### src/rtl/pipe_hazard_ctrl.sv
// rtl/pipe_hazard_ctrl.sv - forwarding, stall/flush control and perf counters for the 5-stage pipeline
// Load-use bubbles, bus wait-state freeze with sticky timeout, saturating stall/flush counters.
module pipe_hazard_ctrl #(
  parameter int RA_W        = 5,
  parameter int NUM_FWD     = 2,
  parameter int LU_STALL    = 1,
  parameter int MEM_TIMEOUT = 16,
  parameter int CNT_W       = 16
) (
  input  logic             clk,
  input  logic             reset,
  input  logic [RA_W-1:0]  id_rs1,
  input  logic [RA_W-1:0]  id_rs2,
  input  logic             id_use_rs1,
  input  logic             id_use_rs2,
  input  logic [RA_W-1:0]  exe_rd,
  input  logic             exe_we,
  input  logic             exe_is_load,
  input  logic [RA_W-1:0]  mem_rd,
  input  logic             mem_we,
  input  logic [RA_W-1:0]  wb_rd,
  input  logic             wb_we,
  input  logic [RA_W-1:0]  wbd_rd,
  input  logic             wbd_we,
  input  logic             redirect,
  input  logic             mem_req,
  input  logic             mem_ready,
  output logic [1:0]       fwd1,
  output logic [1:0]       fwd2,
  output logic             pc_en,
  output logic             ifid_en,
  output logic             idex_en,
  output logic             exmem_en,
  output logic             ifid_flush,
  output logic             idex_flush,
  output logic             memwb_bubble,
  output logic             bus_timeout,
  output logic [CNT_W-1:0] stall_cnt,
  output logic [CNT_W-1:0] flush_cnt,
  output logic [1:0]       state
);

  localparam int              WT_W    = $clog2(MEM_TIMEOUT + 1);
  localparam logic [WT_W-1:0] WT_MAX  = WT_W'(MEM_TIMEOUT);
  localparam logic [1:0]      LU_INIT = 2'(LU_STALL - 1);

  typedef enum logic [1:0] {
    S_RUN      = 2'd0,
    S_LU       = 2'd1,
    S_MEM_WAIT = 2'd2
  } state_t;

  state_t          cur, nxt;
  logic [1:0]      lu_cnt, lu_nxt;
  logic [WT_W-1:0] wait_cnt, wait_nxt;
  logic            lu_hit, mem_stall, stall_inc, flush_inc;

  // Checked oldest-first so the youngest matching producer overwrites the select.
  function automatic logic [1:0] fwd_sel(input logic [RA_W-1:0] rs, input logic use_rs);
    fwd_sel = 2'd0;
    if (use_rs && rs != '0) begin
      if (NUM_FWD >= 3 && wbd_we && wbd_rd == rs) fwd_sel = 2'd3;
      if (NUM_FWD >= 2 && wb_we && wb_rd == rs)   fwd_sel = 2'd2;
      if (mem_we && mem_rd == rs)                 fwd_sel = 2'd1;
    end
  endfunction

  assign fwd1  = fwd_sel(id_rs1, id_use_rs1);
  assign fwd2  = fwd_sel(id_rs2, id_use_rs2);
  assign state = cur;

  assign mem_stall = mem_req & ~mem_ready;
  assign lu_hit    = exe_is_load & exe_we & (exe_rd != '0) &
                     ((id_use_rs1 & (id_rs1 == exe_rd)) | (id_use_rs2 & (id_rs2 == exe_rd)));
  assign wait_nxt  = (wait_cnt == WT_MAX) ? wait_cnt : wait_cnt + WT_W'(1);

  always_comb begin
    nxt          = cur;
    lu_nxt       = lu_cnt;
    pc_en        = 1'b1;
    ifid_en      = 1'b1;
    idex_en      = 1'b1;
    exmem_en     = 1'b1;
    ifid_flush   = 1'b0;
    idex_flush   = 1'b0;
    memwb_bubble = 1'b0;
    stall_inc    = 1'b0;
    flush_inc    = 1'b0;
    if (mem_stall) begin
      // A freeze during load-use bubbles keeps the remaining bubble count pending.
      pc_en        = 1'b0;
      ifid_en      = 1'b0;
      idex_en      = 1'b0;
      exmem_en     = 1'b0;
      memwb_bubble = 1'b1;
      stall_inc    = 1'b1;
      nxt          = (cur == S_LU) ? S_LU : S_MEM_WAIT;
    end else if (cur == S_LU) begin
      pc_en      = 1'b0;
      ifid_en    = 1'b0;
      idex_flush = 1'b1;
      stall_inc  = 1'b1;
      if (lu_cnt <= 2'd1) begin
        nxt    = S_RUN;
        lu_nxt = 2'd0;
      end else begin
        lu_nxt = lu_cnt - 2'd1;
      end
    end else begin
      nxt = S_RUN;
      if (redirect) begin
        ifid_flush = 1'b1;
        idex_flush = 1'b1;
        flush_inc  = 1'b1;
      end else if (lu_hit) begin
        pc_en      = 1'b0;
        ifid_en    = 1'b0;
        idex_flush = 1'b1;
        stall_inc  = 1'b1;
        if (LU_STALL > 1) begin
          nxt    = S_LU;
          lu_nxt = LU_INIT;
        end
      end
    end
  end

  always_ff @(posedge clk or posedge reset) begin
    if (reset) begin
      cur         <= S_RUN;
      lu_cnt      <= 2'd0;
      wait_cnt    <= '0;
      bus_timeout <= 1'b0;
      stall_cnt   <= '0;
      flush_cnt   <= '0;
    end else begin
      cur    <= nxt;
      lu_cnt <= lu_nxt;
      // wait_cnt counts consecutive frozen cycles, the first one included.
      if (mem_stall) begin
        wait_cnt <= wait_nxt;
        if (wait_nxt == WT_MAX) bus_timeout <= 1'b1;
      end else begin
        wait_cnt <= '0;
      end
      if (stall_inc && stall_cnt != '1) stall_cnt <= stall_cnt + CNT_W'(1);
      if (flush_inc && flush_cnt != '1) flush_cnt <= flush_cnt + CNT_W'(1);
    end
  end

endmodule
### config.mk
export PLATFORM = ihp-sg13g2
export DESIGN_NAME = pipe_hazard_ctrl
export DESIGN_NICKNAME = d
export VERILOG_FILES = /design/src/rtl/pipe_hazard_ctrl.sv
export SDC_FILE = /design/constraint.sdc
export NUM_CORES = 1
export LEC_CHECK = 0
export ABC_AREA = 1
export BUFFER_PORTS_ARGS = -buffer_cell sg13g2_buf_1
export CAP_MARGIN = 20
export CELL_PAD_IN_SITES_DETAIL_PLACEMENT = 0
export CELL_PAD_IN_SITES_GLOBAL_PLACEMENT = 1
export CORE_MARGIN = 30
export CORE_UTILIZATION = 40
export CTS_CLUSTER_DIAMETER = 30
export DETAILED_ROUTE_END_ITERATION = 8
export PLACE_DENSITY_LB_ADDON = 0.1
export RECOVER_POWER = 25
export SYNTH_ARGS = -nofsm -noshare
export SYNTH_HDL_FRONTEND = slang
export SYNTH_SLANG_ARGS = --single-unit
### constraint.sdc
create_clock -name clk -period 1.67 [get_ports clk]
set_input_delay 0.167 -clock clk [delete_from_list [all_inputs] [get_ports clk]]
set_output_delay 0.167 -clock clk [all_outputs]
set_load 0.02 [all_outputs]
== Word-level counts from Yosys, hierarchy flattened ==
Cells that the tools add are included.

* Add/sub/neg operators: 4
* Reduce and logical (&&, ||, !) cells: 13
* Magnitude comparators: 1
* Bitwise operators: 9
* Eq/ne operators: 12
* Multiplexer cells: 29

{| class="wikitable"
|+ Operators by type and width
! kind !! number
|-
| $add A16 B1 Y16 const B || 2
|-
| $ne A16 B16 Y1 const B || 2
|-
| $eq A5 B5 Y1 || 6
|-
| $mux W2 || 11
|-
| $mux W1 || 16
|-
| $reduce_bool A5 Y1 || 3
|-
| $eq A5 B5 Y1 const B || 2
|-
| $mux W5 || 2
|-
| $logic_and A1 B1 Y1 || 8
|-
| $and A1 B1 Y1 || 6
|-
| $add A5 B1 Y5 const B || 1
|-
| $reduce_and A2 Y1 || 2
|-
| $ne A3 B2 Y1 const B || 1
|-
| $eq A2 B1 Y1 const B || 1
|-
| $le A2 B1 Y1 const B || 1
|-
| $not A1 Y1 || 2
|-
| $sub A2 B1 Y2 const B || 1
|-
| $or A1 B1 Y1 || 1
|}

* Input bits: 42
* Register bits after elaboration: 42
* Output and inout bits: 46
* Word-level logic and storage cells: 74

== Logic depth before layout (Yosys ltp) ==
Gate-level depths: netlist (run 1).

* Word-level depth: 9
* Mapped depth: 11
* Mapped depth without buffers: 10

== Worst setup path after synthesis (run 1) ==
No wires, ideal clock.

* Kind: flip-flop to flip-flop
* Start point: register flush_cnt[0]
* End point: register flush_cnt[4]
* Library setup time: 0.128 ns
* Setup slack: 0.092 ns
* Data arrival time: 1.450 ns
* Cell stages (with the launch flop): 12
* Required time: 1.542 ns
* Path buffers: 1
* Period minus slack after synthesis: 1.578 ns
* Cells stage by stage: dfrbpq_1 > nand2_2 > nor3_2 > nand4_1 > nor3_2 > nand3_1 > nor3_2 > nand2b_2 > nand2_2 > buf_8 > nand2_1 > o21ai_1

* Word-level cells in the longest chain between the ends: 2
* Elaborated cells on any way between the ends: 3
* Classes of those cells: 1 x add/sub; 1 x eq/ne; 1 x reduce/logical

{| class="wikitable"
|+ RTL lines
! element !! line !! text
|-
| start: declaration || 39 || <nowiki>output logic [CNT_W-1:0] flush_cnt,</nowiki>
|-
| start signal: assignment || 147 || <nowiki>if (flush_inc && flush_cnt != '1) flush_cnt <= flush_cnt + CNT_W'(1);</nowiki>
|-
| branches (longest 2 deep; another with $add A16 B1 Y16) || - ||
|}

Parallel ways; which one is timed is not known.
A chain may end at the register's enable or synchronous reset.

== Worst setup path in the final report (run 1) ==
* Start point: register stall_cnt[2]
* End point: register stall_cnt[11]

* Word-level cells in the longest chain between the ends: 2
* Elaborated cells on any way between the ends: 3
* Classes of those cells: 1 x add/sub; 1 x eq/ne; 1 x reduce/logical

{| class="wikitable"
|+ RTL lines
! element !! line !! text
|-
| start: declaration || 38 || <nowiki>output logic [CNT_W-1:0] stall_cnt,</nowiki>
|-
| start signal: assignment || 146 || <nowiki>if (stall_inc && stall_cnt != '1) stall_cnt <= stall_cnt + CNT_W'(1);</nowiki>
|-
| branches (longest 2 deep; another with $add A16 B1 Y16) || - ||
|}

Parallel ways; which one is timed is not known.

==> summary.md, run 1 <==
| Metric | Value |
|---|---|
| Number of H-tree levels | 3 |
| Metal2 WL | 5490 µm |
| Hold Slack | 222 ps |
| Crit path launch type | flip-flop |
| Die Area | 27800 µm² |
| Total negative slack | 0 ps |
| Sequential share of the synthesized area | 0.451 |
| CTS tree | built |
| Via total after detailed routing | 2203 |
| Critical path class | flip-flop to flip-flop |
| Tmin final | 1500 ps |
| Depth of the worst register-to-register path | 11 |
| Unrepaired setup endpoints after global routing | yes |
| Clock latency on the worst-skew pair | 230 ps |
| Syn_area_per_cell | 15.1 µm² |
| Synth cell types | 25 |
| Initial Utilization | 0.405 |
| Clock-pin transition on the worst setup and hold timing paths | 40 ps |
| Residual DRC | 0 |
| Post-Syn Nets | 344 |
| Pin count of the biggest net entering global routing | 9 |
| CP endpoint kind | flip-flop |
| Worst min path class | primary input to flip-flop |
| Post-route cell area | 5460 µm² |
| Placed insts | 400 |
| Post-route insts no fill | 421 |
| Vias in the first global route | 2326 |
| Metal4 Wirelength | 33 µm |
| Crit path DAT | 1600 ps |
| DR pass1 iterations | 4 |
| DP HPWL | 8080 µm |
| Lkg Pwr | 376 nW |
| Critical Path RT | 1770 ps |
| Slew Viols, Final | 0 |
| Yosys warns | 1 |
| Row cnt | 28 |
| # Max-Cap Violations | 0 |
| Core ar. | 11300 µm² |
| Total track usage | 0.0474 |
| Status | finished, final reports clean |
| Final setup fails | 0 |
| P per Cell Area | 451 nW/µm² |
| Setup WS pre-CTS | 122 ps |
| Dpl cell area | 5240 µm² |
| GP Congestion | 0.530 |
| CTS root buf | buf_4 |
| Buffers on Ports | 81 |
| Metal3 Wirelength | 4130 µm |
| CTS Buf Count | 9 |
| Final hold vios | 0 |
| Maximum vdd drop | 11.9 mV |
| Reg-to-Reg End | stall_cnt[11] |
| First DRT Iteration DRCs | 71 |
| Syn Std Cell Area | 4570 µm² |
| Horiz. Die Dim | 167 µm |
| Reg2Reg Launch Point | stall_cnt[2] |
| Via density | 5.23 |
| GRT Residual Overflow | 0 |
| Critical hold path startpoint | mem_ready |
| FMAX | 0.666 GHz |
| Pins over their fanout limit | 0 |
| Ant. Diodes | 0 |
| Part of the cycle the worst path needs | 0.899 |
| Cells after Synth | 302 |
| # Taps | 0 |
| Final Power | 2.46 mW |
| Die Height | 167 µm |
| CP Max Fanout | 8 |
| Global-route wire length before repair | 15100 µm |
| Slew @ Worst Pin | 229 ps |
| Register-to-register setup slack | 170 ps |
| Share of post-route cells with drive strength above 1 | 0.0665 |
| WHS Endpoint | wait_cnt[4] |
| Skew final | 5.50 ps |
| Final ANT Viol Nets | 0 |
| Routed wire length per instance | 22.9 µm |
| #FFs+latches synth | 42 |
| Hold Crit Depth | 4 |
| Worst slew margin | 0.909 |
| Clk sinks | 42 |
| Slack of the critical path | 168 ps |
| Nets | 459 |
| Initial antenna violation count | 0 |
| Synth-to-Final Area Change | 19.6% |
| Final Util | 0.484 |
| Ports | 88 |
| Routed Wire Length | 9650 µm |
| Clock buffer depth | 2 |
critical path: stages (launching register included):
cell      delay, ps
dfrbpq_1        210
inv_1            80
nor3_2          140
nand4_1         160
nor3_2          110
nand3_1         120
nor3_2          140
nand2b_1         90
nand2_2          90
buf_4           150
nand2_1          50
o21ai_1          40
Yosys cell counts (all sizes together):
cell     n  area (µm²)
nand4    6        65.3
a22oi    1        10.8
o21ai   33         299
nor2    23         167
nor4     4        43.5
dfrbpq  42        2060
nand3   10        90.7
xor2    18         261
nand2b   6        59.9
a21oi   16         145
xnor2   28         406
and4     2        29.0
buf      6        99.8
nand2   41         312
nor2b    8        72.6
inv     38         209
and2     3        27.2
a221oi   2        29.0
nor3    15         180
where the power goes:
part           internal [mW]  switching (mW)
sequential              1.51          0.0789
clock                  0.209           0.236
combinational          0.172           0.257
total                   1.89           0.572
cells in the final DEF, fill, tap and decap left out, types with 10 or more instances in the layout:
cell type | synthesis | layout
nor2_1 | 23 | 23
nand3_1 | 10 | 10
nand2_1 | 37 | 37
buf_1 | 2 | 105
buf_4 | 1 | 10
xor2_1 | 18 | 18
inv_1 | 37 | 43
dfrbpq_1 | 42 | 40
xnor2_1 | 28 | 28
a21oi_1 | 16 | 16
o21ai_1 | 33 | 33
what timing repair did:
action | CTS | global route
hold buffers | 0 | 0
endpoints found under the setup margin | 0 | 12
resized for setup | 0 | 4
setup buffers | 0 | 6
how the worst max path moves through the flow:
| stage | cells past startpoint | slack, ps | to | startpoint |
|---|---|---|---|---|
| floorplan | 11 | 90 | flush_cnt[4] | flush_cnt[0] |
| global placement | 11 | 150 | flush_cnt[5] | flush_cnt[0] |
| detailed placement | 11 | 120 | flush_cnt[7] | flush_cnt[0] |
| CTS | 11 | 100 | flush_cnt[5] | flush_cnt[0] |
| global route | 11 | -20 | stall_cnt[11] | stall_cnt[2] |
| finish | 11 | 170 | stall_cnt[11] | stall_cnt[2] |
layer usage:
metal | vias up | GRT usage | part of all wire
Metal1 | 1252 | - | -
Metal2 | 943 | 0.121 | 0.57
Metal5 | - | 0 | 0
Metal3 | 8 | 0.0739 | 0.43
Metal4 | 0 | 0 | 0.0034
state kept, by name, summed over array words and instances, names as in the netlist:
name         flops
wait_cnt         5
lu_cnt           2
state            2
flush_cnt       16
bus_timeout      1
stall_cnt       16
layout make-up:
cell class,count,area [µm²]
Fill cell,718,5820
Sequential cell,42,2060
Multi-Input combinational cell,216,2200
Inverter,38,209
Clock buffer,9,131
Timing Repair Buffer,110,827
Clock inverter,6,32.7
cells by family (layout without fill, tap and decap cells):
family                 Yosys count  count (layout)  synth area share
buffers and inverters           44             163            0.0676
AO/OA/AOI/OAI                   52              52             0.106
flip-flops                      42              42             0.451
AND/OR/NAND/NOR                118             118             0.229
XOR/XNOR                        46              46             0.146
Power figures use the tool's default switching activity.
==> inputs of run 2 (changes only) <==
==> constraint.sdc (replaced) <==
create_clock -name clk -period 1.67 [get_ports clk]
set_input_delay 0.334 -clock clk [delete_from_list [all_inputs] [get_ports clk]]
set_output_delay 0.334 -clock clk [all_outputs]
set_load 0.02 [all_outputs]
==> run 2 against run 1 <==
Sequential cell count is the same. Final area grew 0.50%. Die area is the same. Worst hold slack gained 61 ps. Count of clock-buffer cells in the layout is the same. Register-to-register slack is essentially flat. Sequential share of layout area shrank 0.19 points. Total power grew 0.45%. Critical path type is now primary input to output pin.
==> summary.md, run 2 (same netlist as run 1, synthesis figures left out) <==
| Metric | Value |
|---|---|
| Status | finished, final reports clean |
| Clk sinks | 42 (unchanged) |
| Clock power frac | 0.180 (about the same) |
| Tmin final | 1520 ps (+17.7 ps) |
| Metal3 Wirelength | 4170 µm (+0.85%) |
| P per Cell Area | 450 nW/µm² (about the same) |
| CTS root buf | buf_4 |
| First DRT Iteration DRCs | 52 (-27%) |
| Skew final | 4.88 ps (-0.619 ps) |
| Int Pwr | 1.89 mW (+0.33%) |
| Combinational power share | 0.183 (+0.009) |
| DP HPWL | 8110 µm (+0.38%) |
| Critical Path RT | 1340 ps (-430 ps) |
| Nets | 463 (+0.87%) |
| Total track usage | 0.0470 (-0.000453) |
| Global-route wire length before repair | 14900 µm (-1.5%) |
| Post-route insts no fill | 425 (+0.95%) |
| Sw Ratio | 0.233 (+0.000923) |
| Hold buffer count at CTS | 0 (unchanged) |
| FMAX | 0.658 GHz (-1.2%) |
| Worst min path class | flip-flop to flip-flop |
| Sequential fraction of design power | 0.637 (-0.008) |
| Metal2 WL | 5480 µm (-0.11%) |
| Final hold vios | 0 (unchanged) |
| Critical path class | primary input to output pin |
| CP max-delay cell | nor4_1 |
| Switching Power | 0.577 mW (+0.85%) |
| Initial antenna violation count | 0 (unchanged) |
| CP Max Fanout | 4 (-4) |
| Share of post-route cells with drive strength above 1 | 0.0800 (+0.0135) |
| Die Height | 167 µm (unchanged) |
| Residual DRC | 0 (unchanged) |
| Final setup fails | 0 (unchanged) |
| CTS Buf Count | 9 (unchanged) |
| Metal4 Wirelength | 23 µm (-30%) |
| Via total after detailed routing | 2224 (+0.95%) |
| Via density | 5.23 (about the same) |
| Clock latency on the worst-skew pair | 220 ps (about the same) |
| Clock buffer depth | 2 (unchanged) |
| Die Area | 27800 µm² (unchanged) |
| CP endpoint kind | output pin |
| Total negative slack | 0 ps (unchanged) |
| Crit path launch type | primary input |
| # Max-Cap Violations | 0 (unchanged) |
| Routed Wire Length | 9670 µm (+0.21%) |
| Buffers on Ports | 81 (unchanged) |
| Initial Utilization | 0.405 (unchanged) |
| # Taps | 0 (unchanged) |
| Pin count of the biggest net entering global routing | 9 (unchanged) |
| Dpl cell area | 5290 µm² (+0.97%) |
| Lkg Pwr | 377 nW (+0.33%) |
| GP Congestion | 0.535 (+0.81%) |
| Worst slew margin | 0.882 (-0.0265) |
| Largest regs | flush_cnt (16), stall_cnt (16), wait_cnt (5) |
| Horiz. Die Dim | 167 µm (unchanged) |
| Number of H-tree levels | 3 (unchanged) |
| Leading cell types in the layout, fill and taps excluded | 106 x buf_1, 41 x inv_1, 40 x dfrbpq_1, 36 x nand2_1, 33 x o21ai_1 |
| Final ANT Viol Nets | 0 (unchanged) |
| Placed insts | 407 (+1.8%) |
| Commonest non-fill, non-tap cell in the layout | buf_1 |
| Slew Viols, Final | 0 (unchanged) |
| CTS tree | built |
| Core ar. | 11300 µm² (unchanged) |
| Post-route cell area | 5490 µm² (+0.50%) |
| Slew @ Worst Pin | 296 ps (+66.4 ps) |
| Maximum vdd drop | 5.14 mV (-57%) |
| Part of the cycle the worst path needs | 0.910 (+0.0106) |
| Setup WS pre-CTS | 82.6 ps (-39.6 ps) |
| Slack of the critical path | 151 ps (-17.7 ps) |
| DR pass1 iterations | 3 (-1) |
| Ant. Diodes | 0 (unchanged) |
| Worst-path cell chain | buf_1 > xor2_1 > nor4_1 > nand2_1 > nand2_1 > nand3_1 > nand2_2 > inv_1 > buf_1 |
| Routed wire length per instance | 22.8 µm (-0.74%) |
| Crit path DAT | 1190 ps (-410 ps) |
| GRT Residual Overflow | 0 (unchanged) |
| Vias in the first global route | 2304 (-0.95%) |
| Max incr delay on CP | 160 ps (-50 ps) |
| Pins over their fanout limit | 0 (unchanged) |
| Synth-to-Final Area Change | 20.2% |
| Ports | 88 (unchanged) |
| Row cnt | 28 (unchanged) |
| Clock-pin transition on the worst setup and hold timing paths | 40 ps (about the same) |
run 2: stage by stage:
stage / total power, mW / utilization / hold slack, ps
floorplan: 1.88 / - / 259
global placement: 2.04 / 0.469 / 278
detailed placement: 2.05 / 0.469 / 272
CTS: 2.50 / 0.484 / 285
global route: 2.59 / 0.486 / 315
finish: 2.47 / 0.486 / 283
run 2: worst max-delay path: cells and delay by family:
kind / cells / cell delay (ps)
xor+xnor: 1 / 120
simple gates: 5 / 470
buf+inv: 3 / 270
run 2: layout make-up:
class                   instances  area, µm²
flip-flops and latches         42       2060
fillers                       698       5790
multi-input cells             216       2200
inverters                      38        212
clock inverters                 6       32.7
repair buffers                114        847
clock buffers                   9        131
run 2: path summary, 6_finish.rpt:
path / start / to / slack (ps) / cells after the start
setup / recovery: id_rs2[4] / ifid_en / 150 / 9
hold / removal: bus_timeout / bus_timeout / 280 / 1
setup reg to reg: flush_cnt[1] / flush_cnt[14] / 160 / 10
hold reg to reg: bus_timeout / bus_timeout / 280 / 1
max in group asynchronous: reset / state[0] / 720 / 4
min in group asynchronous: reset / flush_cnt[2] / 430 / 2
run 2: power groups by stage:
stage / clock [mW] / combinational (mW) / sequential, mW
after global placement: 0 / 0.455 / 1.59
after global routing: 0.497 / 0.510 / 1.59
final: 0.444 / 0.453 / 1.57
after floorplan: 0 / 0.231 / 1.65
after CTS: 0.461 / 0.463 / 1.57
after detailed placement: 0 / 0.459 / 1.59
run 2: timing repair:
item / in CTS / in global routing
endpoints found under the setup margin: 0 / 23
endpoints found under the hold margin: 0 / 0
setup buffers: 0 / 3
gates resized for setup: 0 / 9
run 2: routing by layer:
metal	share of wire	up-vias	track usage
Metal1	-	1262	-
Metal2	0.57	954	0.120
Metal3	0.43	8	0.0729
Metal4	0.0024	0	0
Metal5	0	-	0
